==> src/rtl/mem_arb_pkg.sv <==
// rtl/mem_arb_pkg.sv - shared state encoding, port ids and helpers for mem_arbiter
package mem_arb_pkg;

  typedef enum logic [1:0] {
    IDLE   = 2'd0,
    ACCESS = 2'd1,
    RESP   = 2'd2,
    ERR    = 2'd3
  } arb_state_e;

  localparam logic PORT_IF = 1'b0;
  localparam logic PORT_DM = 1'b1;

  function automatic logic is_misaligned(input logic [1:0] addr_lsb);
    return addr_lsb != 2'b00;
  endfunction

endpackage

==> src/rtl/mem_arbiter_if.sv <==
// rtl/mem_arbiter_if.sv - requester ports plus memory-side bus of mem_arbiter
interface mem_arbiter_if #(
  parameter int ADDR_WIDTH = 32,
  parameter int DATA_WIDTH = 32
);
  logic                  if_req;
  logic [ADDR_WIDTH-1:0] if_addr;
  logic                  if_gnt;
  logic                  if_rvalid;
  logic [DATA_WIDTH-1:0] if_rdata;

  logic                  dm_req;
  logic                  dm_we;
  logic [ADDR_WIDTH-1:0] dm_addr;
  logic [DATA_WIDTH-1:0] dm_wdata;
  logic                  dm_gnt;
  logic                  dm_rvalid;
  logic [DATA_WIDTH-1:0] dm_rdata;
  logic                  dm_err;

  logic                  busy;

  logic                  MemRead;
  logic                  MemWrite;
  logic [ADDR_WIDTH-1:0] MemAddress;
  logic [DATA_WIDTH-1:0] WriteData;
  logic [DATA_WIDTH-1:0] ReadData;

  // Requesters and the memory model sit on the master side.
  modport master (
    output if_req, if_addr, dm_req, dm_we, dm_addr, dm_wdata, ReadData,
    input  if_gnt, if_rvalid, if_rdata, dm_gnt, dm_rvalid, dm_rdata, dm_err, busy,
    input  MemRead, MemWrite, MemAddress, WriteData
  );

  modport slave (
    input  if_req, if_addr, dm_req, dm_we, dm_addr, dm_wdata, ReadData,
    output if_gnt, if_rvalid, if_rdata, dm_gnt, dm_rvalid, dm_rdata, dm_err, busy,
    output MemRead, MemWrite, MemAddress, WriteData
  );
endinterface

==> src/rtl/rr_arbiter2.sv <==
// rtl/rr_arbiter2.sv - combinational two-way winner select, round-robin or DM-priority
module rr_arbiter2
  import mem_arb_pkg::*;
#(
  parameter int FIXED_PRIO = 0
) (
  input  logic [1:0] req_i,
  input  logic       last_grant_i,
  output logic       valid_o,
  output logic       winner_o
);

  always_comb begin
    valid_o  = |req_i;
    winner_o = PORT_IF;
    if (req_i == 2'b11) begin
      winner_o = (FIXED_PRIO != 0) ? PORT_DM : ~last_grant_i;
    end else if (req_i[PORT_DM]) begin
      winner_o = PORT_DM;
    end
  end

endmodule

==> src/rtl/mem_arbiter.sv <==
// rtl/mem_arbiter.sv - shares one single-port memory between fetch and data ports
module mem_arbiter
  import mem_arb_pkg::*;
#(
  parameter int ADDR_WIDTH = 32,
  parameter int DATA_WIDTH = 32,
  parameter int FIXED_PRIO = 0
) (
  input logic         clk,
  input logic         reset,
  mem_arbiter_if.slave bus
);

  arb_state_e            state_q;
  logic                  last_grant_q;
  logic                  port_q;
  logic                  we_q;
  logic                  if_gnt_q, dm_gnt_q, if_rvalid_q, dm_rvalid_q, dm_err_q;
  logic                  mem_read_q, mem_write_q;
  logic [ADDR_WIDTH-1:0] mem_addr_q;
  logic [DATA_WIDTH-1:0] write_data_q;
  logic [DATA_WIDTH-1:0] if_rdata_q, dm_rdata_q;

  logic                  arb_valid, arb_winner;
  logic                  sel_we, sel_misaligned;
  logic [ADDR_WIDTH-1:0] sel_addr;
  logic [DATA_WIDTH-1:0] sel_wdata;

  rr_arbiter2 #(.FIXED_PRIO(FIXED_PRIO)) u_rr (
    .req_i        ({bus.dm_req, bus.if_req}),
    .last_grant_i (last_grant_q),
    .valid_o      (arb_valid),
    .winner_o     (arb_winner)
  );

  // Fetches are forced to loads and never alignment-checked.
  always_comb begin
    sel_we         = (arb_winner == PORT_DM) && bus.dm_we;
    sel_addr       = (arb_winner == PORT_DM) ? bus.dm_addr : bus.if_addr;
    sel_wdata      = sel_we ? bus.dm_wdata : '0;
    sel_misaligned = (arb_winner == PORT_DM) && is_misaligned(bus.dm_addr[1:0]);
  end

  always_ff @(posedge clk) begin
    if (reset) begin
      state_q      <= IDLE;
      last_grant_q <= PORT_DM;
      port_q       <= PORT_IF;
      we_q         <= 1'b0;
      if_gnt_q     <= 1'b0;
      dm_gnt_q     <= 1'b0;
      if_rvalid_q  <= 1'b0;
      dm_rvalid_q  <= 1'b0;
      dm_err_q     <= 1'b0;
      mem_read_q   <= 1'b0;
      mem_write_q  <= 1'b0;
      mem_addr_q   <= '0;
      write_data_q <= '0;
      if_rdata_q   <= '0;
      dm_rdata_q   <= '0;
    end else begin
      // Every output except rdata is a one-state pulse; clear by default.
      if_gnt_q     <= 1'b0;
      dm_gnt_q     <= 1'b0;
      if_rvalid_q  <= 1'b0;
      dm_rvalid_q  <= 1'b0;
      dm_err_q     <= 1'b0;
      mem_read_q   <= 1'b0;
      mem_write_q  <= 1'b0;
      mem_addr_q   <= '0;
      write_data_q <= '0;
      case (state_q)
        IDLE: begin
          if (arb_valid) begin
            last_grant_q <= arb_winner;
            port_q       <= arb_winner;
            we_q         <= sel_we;
            if (sel_misaligned) begin
              state_q  <= ERR;
              dm_gnt_q <= 1'b1;
              dm_err_q <= 1'b1;
            end else begin
              state_q      <= ACCESS;
              if_gnt_q     <= (arb_winner == PORT_IF);
              dm_gnt_q     <= (arb_winner == PORT_DM);
              mem_read_q   <= ~sel_we;
              mem_write_q  <= sel_we;
              mem_addr_q   <= sel_addr;
              write_data_q <= sel_wdata;
            end
          end
        end
        ACCESS: begin
          if (we_q) begin
            state_q <= IDLE;
          end else begin
            state_q <= RESP;
            if (port_q == PORT_DM) begin
              dm_rdata_q  <= bus.ReadData;
              dm_rvalid_q <= 1'b1;
            end else begin
              if_rdata_q  <= bus.ReadData;
              if_rvalid_q <= 1'b1;
            end
          end
        end
        RESP:    state_q <= IDLE;
        default: state_q <= IDLE;
      endcase
    end
  end

  assign bus.if_gnt     = if_gnt_q;
  assign bus.dm_gnt     = dm_gnt_q;
  assign bus.if_rvalid  = if_rvalid_q;
  assign bus.dm_rvalid  = dm_rvalid_q;
  assign bus.dm_err     = dm_err_q;
  assign bus.if_rdata   = if_rdata_q;
  assign bus.dm_rdata   = dm_rdata_q;
  assign bus.busy       = (state_q != IDLE);
  assign bus.MemRead    = mem_read_q;
  assign bus.MemWrite   = mem_write_q;
  assign bus.MemAddress = mem_addr_q;
  assign bus.WriteData  = write_data_q;

endmodule

==> src/flat_wrapper.sv <==
// flat-port wrapper written by rule: the top's interface ports become plain ports
module mem_arbiter_flat import mem_arb_pkg::*;
#(
  parameter int ADDR_WIDTH = 32,
  parameter int DATA_WIDTH = 32,
  parameter int FIXED_PRIO = 0
)
  (clk, reset, bus_if_req, bus_if_addr, bus_dm_req, bus_dm_we, bus_dm_addr, bus_dm_wdata, bus_ReadData, bus_if_gnt, bus_if_rvalid, bus_if_rdata, bus_dm_gnt, bus_dm_rvalid, bus_dm_rdata, bus_dm_err, bus_busy, bus_MemRead, bus_MemWrite, bus_MemAddress, bus_WriteData);
  mem_arbiter_if #(.ADDR_WIDTH(ADDR_WIDTH), .DATA_WIDTH(DATA_WIDTH)) bus_i ();
  input logic clk;
  input logic reset;
  input wire logic [$bits(bus_i.if_req)-1:0] bus_if_req;
  input wire logic [$bits(bus_i.if_addr)-1:0] bus_if_addr;
  input wire logic [$bits(bus_i.dm_req)-1:0] bus_dm_req;
  input wire logic [$bits(bus_i.dm_we)-1:0] bus_dm_we;
  input wire logic [$bits(bus_i.dm_addr)-1:0] bus_dm_addr;
  input wire logic [$bits(bus_i.dm_wdata)-1:0] bus_dm_wdata;
  input wire logic [$bits(bus_i.ReadData)-1:0] bus_ReadData;
  output wire logic [$bits(bus_i.if_gnt)-1:0] bus_if_gnt;
  output wire logic [$bits(bus_i.if_rvalid)-1:0] bus_if_rvalid;
  output wire logic [$bits(bus_i.if_rdata)-1:0] bus_if_rdata;
  output wire logic [$bits(bus_i.dm_gnt)-1:0] bus_dm_gnt;
  output wire logic [$bits(bus_i.dm_rvalid)-1:0] bus_dm_rvalid;
  output wire logic [$bits(bus_i.dm_rdata)-1:0] bus_dm_rdata;
  output wire logic [$bits(bus_i.dm_err)-1:0] bus_dm_err;
  output wire logic [$bits(bus_i.busy)-1:0] bus_busy;
  output wire logic [$bits(bus_i.MemRead)-1:0] bus_MemRead;
  output wire logic [$bits(bus_i.MemWrite)-1:0] bus_MemWrite;
  output wire logic [$bits(bus_i.MemAddress)-1:0] bus_MemAddress;
  output wire logic [$bits(bus_i.WriteData)-1:0] bus_WriteData;
  assign bus_i.if_req = bus_if_req;
  assign bus_i.if_addr = bus_if_addr;
  assign bus_i.dm_req = bus_dm_req;
  assign bus_i.dm_we = bus_dm_we;
  assign bus_i.dm_addr = bus_dm_addr;
  assign bus_i.dm_wdata = bus_dm_wdata;
  assign bus_i.ReadData = bus_ReadData;
  assign bus_if_gnt = bus_i.if_gnt;
  assign bus_if_rvalid = bus_i.if_rvalid;
  assign bus_if_rdata = bus_i.if_rdata;
  assign bus_dm_gnt = bus_i.dm_gnt;
  assign bus_dm_rvalid = bus_i.dm_rvalid;
  assign bus_dm_rdata = bus_i.dm_rdata;
  assign bus_dm_err = bus_i.dm_err;
  assign bus_busy = bus_i.busy;
  assign bus_MemRead = bus_i.MemRead;
  assign bus_MemWrite = bus_i.MemWrite;
  assign bus_MemAddress = bus_i.MemAddress;
  assign bus_WriteData = bus_i.WriteData;
  mem_arbiter #(.ADDR_WIDTH(ADDR_WIDTH), .DATA_WIDTH(DATA_WIDTH), .FIXED_PRIO(FIXED_PRIO)) u_core (.clk(clk), .reset(reset), .bus(bus_i));
endmodule
==> config.mk <==
export PLATFORM = asap7
export DESIGN_NAME = mem_arbiter_flat
export DESIGN_NICKNAME = d
export VERILOG_FILES = /design/src/rtl/mem_arb_pkg.sv /design/src/rtl/mem_arbiter_if.sv /design/src/rtl/rr_arbiter2.sv /design/src/rtl/mem_arbiter.sv /design/src/flat_wrapper.sv
export SDC_FILE = /design/constraint.sdc
export NUM_CORES = 1
export LEC_CHECK = 0
export ABC_AREA = 0
export CORE_MARGIN = 1
export CORE_UTILIZATION = 44
export CORNER = BC
export DETAILED_ROUTE_END_ITERATION = 10
export DONT_BUFFER_PORTS = 1
export PLACE_DENSITY = 0.57
export SYNTH_ARGS = -nofsm -noshare
export SYNTH_HDL_FRONTEND = slang
export SYNTH_SLANG_ARGS = --single-unit
==> constraint.sdc <==
# times in ps, capacitances in fF
create_clock -name clk -period 195 [get_ports clk]
set_input_delay 29.25 -clock clk [delete_from_list [all_inputs] [get_ports clk]]
set_output_delay 29.25 -clock clk [all_outputs]
set_load 5 [all_outputs]
Word-level counts from Yosys, hierarchy flattened
Cells that the tools add are included.
{"block": "word_totals", "register_bits": 140, "output_inout_bits": 136}
{"block": "op_classes", "n_eq_ne": 3, "n_mux": 11, "bitwise_logic": 8, "reduce_logical": 13}
{"op": "2-to-1 mux 32 bit", "count": 1}
{"op": "inverter 1 bit", "count": 8}
{"op": "2-to-1 mux 1 bit", "count": 6}
{"op": "2-to-1 mux 2 bit", "count": 3}
{"op": "AND reduction 3 bit", "count": 2}
{"op": "OR reduction 3 bit", "count": 2}
{"op": "OR reduction 5 bit", "count": 1}
{"op": "case mux 2 bit (2 select lines)", "count": 1}
{"op": "nonzero test 2 bit", "count": 2}
{"op": "OR reduction 4 bit", "count": 1}
{"op": "equality test 2 x 1 -> 1 bit, second input constant", "count": 1}
{"op": "equality test 2 bit, second input constant", "count": 1}
{"op": "logical AND 1 bit", "count": 2}
{"op": "logical NOT 2 bit", "count": 1}
{"op": "!= test 2 x 1 -> 1 bit, second input constant", "count": 1}
{"op": "AND reduction 2 bit", "count": 1}
{"op": "OR reduction 2 bit", "count": 1}

Logic depth before layout (Yosys ltp)
Gate-level depths: netlist (run 1).
{"block": "logic_depth", "word_depth": 6, "depth_mapped": 6, "ltp_nobuf": 4}

Hierarchy
A second synthesis (run 1) with hierarchy kept.
{"block": "hier_totals", "cells_unflattened": 652, "area_unflattened_um2": 84.812}
{"mod": "mem_arbiter", "n_inst": 1, "cells_each": 649, "area_each_um2": 84.549, "seq_area_each_um2": 40.824}
{"mod": "rr_arbiter2", "n_inst": 1, "cells_each": 3, "area_each_um2": 0.262, "seq_area_each_um2": 0.000}

Worst setup path after synthesis (run 1)
No wires, ideal clock.
{"block": "synth_timing", "kind": "flip-flop to flip-flop", "from": "register u_core.state_q[1]", "to": "register u_core.dm_rdata_q[16], in the netlist u_core.bus.dm_rdata[16]", "arrival_ps": 150.3, "required_time_ps": 179.8, "path_slack_ps": 29.5, "stages_incl_launch_ff": 7, "synth_period_minus_slack_ps": 165.5, "path_cell_list": "DFFHQNx1 INVx1 OR4x1 BUFx3 BUFx4f NAND2x1 OA211x2"}
{"block": "synth_between", "elab_chain_len": 2}
{"item": "from (decl)", "line": "mem_arbiter.sv:14", "source": "arb_state_e state_q;"}
{"item": "from (signal assigned)", "line": "mem_arbiter.sv:46", "source": "state_q <= IDLE;"}
{"item": "from (signal assigned)", "line": "mem_arbiter.sv:79", "source": "state_q <= ERR;"}
{"item": "from (signal assigned)", "line": "mem_arbiter.sv:83", "source": "state_q <= ACCESS;"}
{"item": "equality test 2 x 1 -> 1 bit", "line": "mem_arbiter.sv:72", "source": "case (state_q)"}
{"item": "AND reduction 3 bit (no source line)"}
{"item": "to (signal assigned)", "line": "mem_arbiter.sv:99", "source": "dm_rdata_q <= bus.ReadData;"}
{"item": "to (decl)", "line": "mem_arbiter.sv:22", "source": "logic [DATA_WIDTH-1:0] if_rdata_q, dm_rdata_q;"}
Every way passes these cells.
A chain may end at the register's enable or synchronous reset.

Final worst setup path (run 1)
{"block": "layout_timing", "from": "register u_core.state_q[1]", "to": "register u_core.dm_rdata_q[25], in the netlist u_core.bus.dm_rdata[25]"}
The elaborated chain is that of the path after synthesis.

==> results of run 1 <==
[layout by cell type (no fill, tap or decap)]
cell,netlist,layout
INVx1,143,143
OR4x2,0,2
INVx3,0,4
BUFx3,4,8
BUFx24,0,2
BUFx10,0,16
AO221x1,1,1
OA211x2,67,67
DFFHQNx1,140,140
INVx5,0,2
BUFx12,0,3
AND2x4,1,1
BUFx6f,6,3
NAND2x1,64,64
OA21x2,34,34
BUFx4f,3,2
BUFx2,21,312
OAI21x1,2,2
OR2x2,1,1
AND2x2,94,94
AND3x1,5,5
BUFx4,0,1
NOR2x1,3,3
AND5x2,1,1
OR3x1,1,1
AO32x1,1,1
INVx2,1,1
[kinds of logic (layout without fill, tap and decap cells)]
| kind of cell | Yosys count | after routing | synth area share (%) |
|---|---|---|---|
| buf+inv | 178 | 497 | 12.17 |
| compound gates | 105 | 105 | 15.23 |
| simple gates | 172 | 172 | 19.83 |
| flops | 140 | 140 | 52.77 |
[layout make-up]
cell class,instances,area share (%)
sequential,140,38.28
multi-input combinational,277,25.46
timing repair buffer,322,22.33
inverter,144,5.920
clock buffer,25,4.922
tap,96,2.625
clock inverter,6,0.4649
[critical path, stage by stage (launching register included)]
cell and delay (ps):
DFFHQNx1 43, INVx1 11, OR4x2 37, BUFx6f 21
NAND2x1 16, OA211x2 21, BUFx2 13
[where the power goes]
part	internal, mW	switching, mW	leakage [nW]
registers	1.19	0.0378	22.9
clock network	0.770	0.444	5.38
logic	0.243	0.264	41.3
total	2.20	0.745	69.6
[registers in the layout (all words and copies together) (netlist names)]
| register | cells |
|---|---|
| u_core.bus.MemAddress | 32 |
| u_core.bus.WriteData | 32 |
| u_core.bus.dm_rdata | 32 |
| u_core.bus.if_rdata | 32 |
| u_core.state_q | 2 |
| u_core.bus.MemRead | 1 |
| u_core.bus.MemWrite | 1 |
| u_core.bus.dm_err | 1 |
| u_core.bus.dm_gnt | 1 |
| u_core.bus.dm_rvalid | 1 |
| u_core.bus.if_gnt | 1 |
| u_core.bus.if_rvalid | 1 |
| u_core.last_grant_q | 1 |
| u_core.port_q | 1 |
| u_core.we_q | 1 |
[worst min path at each step]
stage / start / endpoint / slack, ps / cells after the start
3_5_place_dp: reset / u_core.bus.if_rvalid / 27 / 1
4_1_cts: bus_ReadData[1] / u_core.bus.if_rdata[1] / -25 / 1
5_1_grt: bus_dm_wdata[15] / u_core.bus.WriteData[15] / -10 / 3
3_3_place_gp: reset / u_core.bus.dm_rvalid / 27 / 1
6_report: bus_dm_wdata[16] / u_core.bus.WriteData[16] / -7 / 3
2_1_floorplan: reset / u_core.bus.dm_rvalid / 26 / 1
[metal layers]
| metal | part of all wire (%) | wire length [µm] | vias to the layer above | global-route usage (%) |
|---|---|---|---|---|
| M1 | - | - | 2420 | - |
| M2 | 35 | 636 | 3016 | 17.34 |
| M3 | 46 | 841 | 385 | 15.53 |
| M4 | 12 | 216 | 151 | 4.964 |
| M5 | 7.7 | 142 | 0 | 5.612 |
| M6 | 0 | 0 | 0 | 0 |
| M7 | 0 | 0 | - | 0 |
[metrics by stage]
step,hold WS (ps),total power [mW],setup slack (ps),util (%)
6_report,-6.930,2.944,5.113,62.19
3_3_place_gp,27.08,1.611,25.41,45.62
2_1_floorplan,25.65,1.597,29.46,-
4_1_cts,-24.87,2.866,11.28,55.01
3_5_place_dp,27.11,1.613,22.97,45.62
5_1_grt,-10.38,3.012,4.815,62.19
==> reports/results.ini, run 1 <==
[floorplanning]
fp.dieH_um=15.26
core-area_um2=171.5
core.rowCount=48
die_area_um2=232.8
die_x_um=15.26
pin_count=269
start_util_pct=45.12

[run_status]
outcome=finished with violations
violations=negative hold slack

[clocking]
clock_latency_ps=60
root_buffer=BUFx4
htree_levels=4
cts_hold_buf=142
cts_buffers=17
clk_pin_slew_ps=12
clk_path_buf_depth=2
post_cts.repair.setup_buffers=0
clkSinkCount=140
cts_resized=0
cts_tree=done

[synthesis]
synth_area_um2=77.36
yosysUniqueCellTypes=21
synth_seq_cells=140
post-synth-top-area-cell=DFFHQNx1
synthCells=595
yosysSeqAreaShare_pct=52.77
synthArstFlopShare_pct=0
post-synth-top-count-cell=INVx1
synth_top_area_share_pct=52.77
netlist_top_cells_area=DFFHQNx1 53%, AND2x2 11%, OA211x2 10%
synthTopCellsByCount=143 x INVx1, 140 x DFFHQNx1, 94 x AND2x2
syn_avg_cell_area_um2=0.1300
syn_nets=728
yosys_warnings=1
synthFlopType=DFFHQNx1

[sta]
rsz0062_at_grt=false
fin_crit_sh_pct=97.38
final-hold-violation-count=54
setup_tns_ps=0
slew_violations=0
setup_viol=0
slew_headroom_pct=74.23
finalCriticalPeriod_ps=189.9
worst_pin_slew_ps=82.45
timing.hold.ws_ps=-6.930
max_clock_freq_mhz=5266
finClkSkew_ps=2.824

[global_route]
track_usage_pct=8.730
overflow=0
grt_pass1_vias=5297
grt_pass1_wl_um=2553
grt_max_degree=45

[worst_setup_path]
cp.required_ps=247
ff2ff_setup_slack_ps=5
r2r_start=u_core.state_q[1]
rr_endpoint=u_core.bus.dm_rdata[25]
critical_path_arrival_ps=242
r2r.worst_path.cells=6
endpoint_kind=flip-flop
critPathCapture=u_core.bus.dm_rdata[25]
cp_max_fo=35
startpoint_type=flip-flop
setup.worst_path.start=u_core.state_q[1]
crit_type=reg2reg

[cells_and_area]
nFillCells=821
multi_input_area_um2=27.15
syn_to_final_growth_pct=37.84
post-route-cell-area_um2=106.6
final_nets=1035
final_layout_size_suffix_gt1_share_pct=60.61
diodes=0
seqCellArea_um2=40.82
finalNonFillerCells=1010

[detailed_routing]
wire_per_inst_um=1.818
via_per_inst=5.913
drtIter0Drc=103
dr.pass1.iters=4
drt_wl_total_um=1836
dr_total_vias=5972
drtAntennaViolNets=0
drc=0

[power_and_ir_drop]
power_density_mw_per_mm2=27610
leakage_nw=69.62
ir_worst_vdd_uv=9006

[place]
placed_cell_area_um2=78.22
gp_congestion=0.5549
dp.cells=668
io_buffers=0
hpwl_um=1182

[hold_path]
hp-class=in2reg

[job]
maxCapViolCount=0

Note: power is estimated with default switching activity, not from simulation.
==> inputs of run 2 (changes only) <==
--- a/config.mk
+++ b/config.mk
@@ -11,6 +11,7 @@
 export CORNER = BC
 export DETAILED_ROUTE_END_ITERATION = 10
 export DONT_BUFFER_PORTS = 1
+export MAX_ROUTING_LAYER = M5
 export PLACE_DENSITY = 0.57
 export SYNTH_ARGS = -nofsm -noshare
 export SYNTH_HDL_FRONTEND = slang
==> reports/results.ini, run 2 (same netlist as run 1, synthesis figures left out) <==
[detailed_routing]
dr.pass1.iters=3  ; -1
drc=0  ; unchanged
m2_length_um=619  ; -2.7%
wire_per_inst_um=1.822  ; +0.23%
dr_total_vias=5997  ; +0.42%
via_per_inst=5.932  ; +0.32%
drt_wl_total_um=1842  ; +0.33%
wl_m4_um=219  ; +1.4%
m3_length_um=862  ; +2.5%
drtAntennaViolNets=0  ; unchanged
drtIter0Drc=68  ; -34%

[floorplanning]
core-area_um2=171.5  ; unchanged
pin_count=269  ; unchanged
fp.dieH_um=15.26  ; unchanged
die_area_um2=232.8  ; unchanged
core.rowCount=48  ; unchanged
start_util_pct=45.12  ; unchanged
die_x_um=15.26  ; unchanged

[worst_setup_path]
r2r.worst_path.cells=6  ; unchanged
cp.required_ps=247  ; about the same
ff2ff_setup_slack_ps=5  ; about the same
crit_type=reg2reg
rr_endpoint=u_core.bus.dm_rdata[9]
critical_path_arrival_ps=242  ; about the same
endpoint_kind=flip-flop
r2r_start=u_core.state_q[1]
startpoint_type=flip-flop
cp_max_fo=35  ; unchanged

[sta]
slew_headroom_pct=74.28  ; about the same
slew_violations=0  ; unchanged
timing.hold.ws_ps=-7.554  ; -0.6243 ps
setup_ws_ps=4.769  ; -0.3440 ps
finClkSkew_ps=3.414  ; +0.5897 ps
worst_pin_slew_ps=82.32  ; -0.1322 ps
setup_tns_ps=0  ; unchanged
max_clock_freq_mhz=5257  ; -0.18%
setup_viol=0  ; unchanged
final-hold-violation-count=58  ; +7.4%
rsz0062_at_grt=false
finalCriticalPeriod_ps=190.2  ; +0.3440 ps
fin_crit_sh_pct=97.55  ; +0.18 points

[clocking]
clock_latency_ps=61  ; about the same
clk_path_buf_depth=2  ; unchanged
cts_resized=0  ; unchanged
clk_pin_slew_ps=12  ; about the same
cts_tree=done
cts_buffers=17  ; unchanged
root_buffer=BUFx4
htree_levels=4  ; unchanged
clkSinkCount=140  ; unchanged

[place]
placed_cell_area_um2=78.22  ; unchanged
hpwl_um=1174  ; -0.66%
dp.cells=668  ; unchanged
gp_congestion=0.5888  ; +6.1%
preCtsSetupSlack_ps=22.20  ; -0.7718 ps
io_buffers=0  ; unchanged

[run_status]
violations=negative hold slack
outcome=finished with violations

[power_and_ir_drop]
swShare_pct=25.31  ; about the same
ir_worst_vdd_uv=9084  ; +0.88%
power_density_mw_per_mm2=28150  ; +1.9%
p_clk_share_pct=42.9  ; +1.7 points
leakage_nw=70.17  ; +0.78%
intPower_mw=2.261  ; +2.8%
p_switching_uw=766.1  ; +2.8%
combinationalPowerShare_pct=16.7  ; -0.5 points
seq_power_share_pct=40.4  ; -1.1 points

[global_route]
grt_max_degree=45  ; unchanged
track_usage_pct=11.31  ; +2.6 points
overflow=0  ; unchanged
grt_pass1_wl_um=2549  ; -0.16%
grt_pass1_vias=5330  ; +0.62%

[job]
maxCapViolCount=0  ; unchanged

[hold_path]
min_to=u_core.bus.WriteData[11]
min_from=bus_dm_wdata[11]
holdPathStages=3  ; unchanged
hp-class=in2reg

[cells_and_area]
nFillCells=860  ; +4.8%
seqCellArea_um2=40.82  ; unchanged
final_core_util_pct=62.72  ; +0.53 points
final_common_cell=BUFx2
syn_to_final_growth_pct=39.01
post-route-cell-area_um2=107.5  ; +0.85%
layout_common_cells=312 x BUFx2, 143 x INVx1, 140 x DFFHQNx1
multi_input_area_um2=27.15  ; unchanged
final_layout_size_suffix_gt1_share_pct=60.66  ; about the same
diodes=0  ; unchanged
final_nets=1035  ; unchanged
finalNonFillerCells=1011  ; +0.099%

run 2: changes by cell type in the layout (fill, tap and decap cells not counted), sizes merged:
cell	before	now
INV	150	149
CKINVDC	0	2
run 2: routing by layer:
metal  share of wire, %  GRT usage, %
M4                   12         5.136
M5                  7.7         5.398
M2                   34         16.59
M3                   47         16.00
M6                    0             -
M7                    0             -
run 2: power by group through the flow:
stage | Combinational [mW] | Clock, mW | Sequential, mW
global placement | 0.356 | 0 | 1.25
detailed placement | 0.358 | 0 | 1.25
CTS | 0.418 | 1.31 | 1.22
global route | 0.528 | 1.35 | 1.22
finish | 0.506 | 1.30 | 1.22
floorplan | 0.346 | 0 | 1.25
run 2: how the worst max path moves through the flow:
stage | endpoint | cells after the start | start
4_1_cts | bus_busy | 2 | u_core.state_q[0]
2_1_floorplan | u_core.bus.dm_rdata[16] | 6 | u_core.state_q[1]
3_3_place_gp | u_core.bus.WriteData[15] | 3 | u_core.last_grant_q
5_1_grt | u_core.bus.dm_rdata[9] | 6 | u_core.state_q[1]
3_5_place_dp | u_core.bus.WriteData[20] | 3 | u_core.last_grant_q
6_report | u_core.bus.dm_rdata[9] | 6 | u_core.state_q[1]
run 2: final cells by class:
type                            instances  share of cell area (%)
Multi-Input combinational cell        277                   25.24
Timing Repair Buffer                  322                   22.14
Inverter                              144                   5.870
Tap cell                               96                   2.603
Clock inverter                          7                   1.003
Clock buffer                           25                   5.179
Sequential cell                       140                   37.96
run 2: timing repair:
action                    CTS  global route
setup buffers               0             0
hold endpoints to repair  140           107
hold buffers              142           169
run 2: metrics by stage:
stage	hold WS [ps]	power, mW
floorplan	25.65	1.597
global placement	27.09	1.611
detailed placement	27.13	1.613
CTS	-25.11	2.953
global route	-11.44	3.098
finish	-7.554	3.027
run 2: critical path: stages, from the launching register on:
cell	delay (ps)
DFFHQNx1	43
INVx1	11
OR4x2	37
BUFx6f	21
NAND2x1	17
OA211x2	21
BUFx2	13
==> inputs of run 3 (changes only) <==
--- a/config.mk
+++ b/config.mk
@@ -7,12 +7,12 @@
 export LEC_CHECK = 0
 export ABC_AREA = 0
 export CORE_MARGIN = 1
-export CORE_UTILIZATION = 44
+export CORE_UTILIZATION = 50
 export CORNER = BC
 export DETAILED_ROUTE_END_ITERATION = 10
 export DONT_BUFFER_PORTS = 1
 export MAX_ROUTING_LAYER = M5
-export PLACE_DENSITY = 0.57
+export PLACE_DENSITY = 0.64
 export SYNTH_ARGS = -nofsm -noshare
 export SYNTH_HDL_FRONTEND = slang
 export SYNTH_SLANG_ARGS = --single-unit
==> reports/results.ini, run 3 (same netlist as run 1, synthesis figures left out) <==
[worst_setup_path]
max_stage_delay_ps=44  ; about the same
cp_top_family=simple AND/OR/NAND/NOR gates
cp_max_fo=45  ; +29%
critical_path_arrival_ps=242  ; about the same
cp_num_buf_inv=3  ; unchanged
slowest_stage=DFFHQNx1
cp.required_ps=247  ; about the same
crit_type=reg2reg
startpoint_type=flip-flop
cp_cell_sequence=INVx1, OR4x2, BUFx6f, NAND2x1, OA211x2, BUFx2
endpoint_kind=flip-flop

[sta]
final-hold-violation-count=38  ; -34%
worst_pin_slew_ps=82.06  ; -0.2632 ps
timing.hold.ws_ps=-16.81  ; -9.256 ps
setup_viol=0  ; unchanged
rsz0062_at_grt=false
slew_headroom_pct=74.36  ; +0.082 points
finalCriticalPeriod_ps=189.7  ; -0.5199 ps
slew_violations=0  ; unchanged
setup_tns_ps=0  ; unchanged
max_clock_freq_mhz=5271  ; +0.27%
finClkSkew_ps=3.322  ; -0.09158 ps
fin_crit_sh_pct=97.29  ; -0.27 points

[floorplanning]
fp.dieH_um=14.44  ; -5.4%
start_util_pct=51.49  ; +6.4 points
core.rowCount=45  ; -6.3%
core-area_um2=150.2  ; -12%
die_x_um=14.44  ; -5.4%
pin_count=269  ; unchanged
die_area_um2=208.5  ; -10%

[place]
gp_congestion=0.6361  ; +8.0%
placed_cell_area_um2=78.05  ; -0.22%
io_buffers=0  ; unchanged
hpwl_um=1146  ; -2.3%
dp.cells=662  ; -0.90%

[power_and_ir_drop]
leakage_nw=69.99  ; -0.26%
total_power_mw=3.018  ; -0.30%
power_density_mw_per_mm2=28250  ; +0.36%
ir_worst_vdd_uv=8304  ; -8.6%

[clocking]
htree_levels=4  ; unchanged
clk_pin_slew_ps=13  ; about the same
cts_tree=done
clock_latency_ps=61  ; about the same
clkSinkCount=140  ; unchanged
clk_path_buf_depth=2  ; unchanged
root_buffer=BUFx4
cts_buffers=17  ; unchanged
post_cts.repair.setup_buffers=0  ; unchanged

[cells_and_area]
final_common_cell=BUFx2
seqCellArea_um2=40.82  ; unchanged
syn_to_final_growth_pct=38.09
post-route-cell-area_um2=106.8  ; -0.66%
diodes=0  ; unchanged
nFillCells=677  ; -21%
final_core_util_pct=71.10  ; +8.4 points
layout_common_cells=310 x BUFx2, 143 x INVx1, 140 x DFFHQNx1
final_nets=1033  ; -0.19%
finalNonFillerCells=1003  ; -0.79%
multi_input_area_um2=27.21  ; +0.21%
final_layout_size_suffix_gt1_share_pct=60.68  ; about the same

[global_route]
grt_pass1_wl_um=2583  ; +1.3%
grt_max_degree=46  ; +2.2%
track_usage_pct=12.62  ; +1.3 points
grt_pass1_vias=5337  ; +0.13%
overflow=0  ; unchanged

[hold_path]
hp-class=in2reg

[detailed_routing]
dr.pass1.iters=4  ; +1
drtAntennaViolNets=0  ; unchanged
drt_wl_total_um=1923  ; +4.4%
wire_per_inst_um=1.917  ; +5.2%
dr_total_vias=6095  ; +1.6%
drc=0  ; unchanged
drtIter0Drc=137  ; +100%
via_per_inst=6.077  ; +2.4%

[run_status]
violations=negative hold slack
outcome=finished with violations

[job]
maxCapViolCount=0  ; unchanged

run 3: through the flow:
step	hold slack [ps]	worst slack (ps)
2_1_floorplan	25.65	29.46
3_3_place_gp	26.55	26.00
3_5_place_dp	26.77	23.33
4_1_cts	-23.77	9.409
5_1_grt	-20.47	0.1208
6_report	-16.81	5.289
run 3: power breakdown:
| part | leakage (nW) | switching [mW] | total, mW | internal [mW] |
|---|---|---|---|---|
| clock | 5.88 | 0.465 | 1.29 | 0.824 |
| sequential | 22.9 | 0.0386 | 1.22 | 1.18 |
| combinational | 41.2 | 0.265 | 0.505 | 0.240 |
| total | 70.0 | 0.769 | 3.02 | 2.25 |
run 3: what timing repair did:
item / in CTS / in global routing
hold buffers: 141 / 168
hold endpoints to repair: 139 / 116
setup endpoints to repair: 0 / 1
resized for setup: 0 / 1
run 3: layer usage:
| metal | GRT usage [%] | vias to the layer above | routed length, µm |
|---|---|---|---|
| M1 | - | 2417 | - |
| M2 | 18.55 | 3015 | 636 |
| M3 | 18.11 | 489 | 917 |
| M4 | 5.621 | 174 | 220 |
| M5 | 5.835 | 0 | 148 |
| M6 | - | 0 | 0 |
| M7 | - | - | 0 |
run 3: path summary, 6_finish.rpt:
kind	startpoint	endpoint	slack, ps	cells after the start
worst max-delay path	u_core.state_q[1]	u_core.bus.if_rdata[24]	5	6
worst min register to register	u_core.we_q	u_core.state_q[1]	55	2
worst min-delay path	bus_if_addr[8]	u_core.bus.MemAddress[8]	-17	2
worst max register to register	u_core.state_q[1]	u_core.bus.if_rdata[24]	5	6
run 3: final cells by class:
type / instances / area share, %
tap: 90 / 2.457
clock inverter: 8 / 0.6961
inverter: 144 / 5.910
multi-input combinational: 277 / 25.47
clock buffer: 24 / 5.104
sequential: 140 / 38.21
timing repair buffer: 320 / 22.15
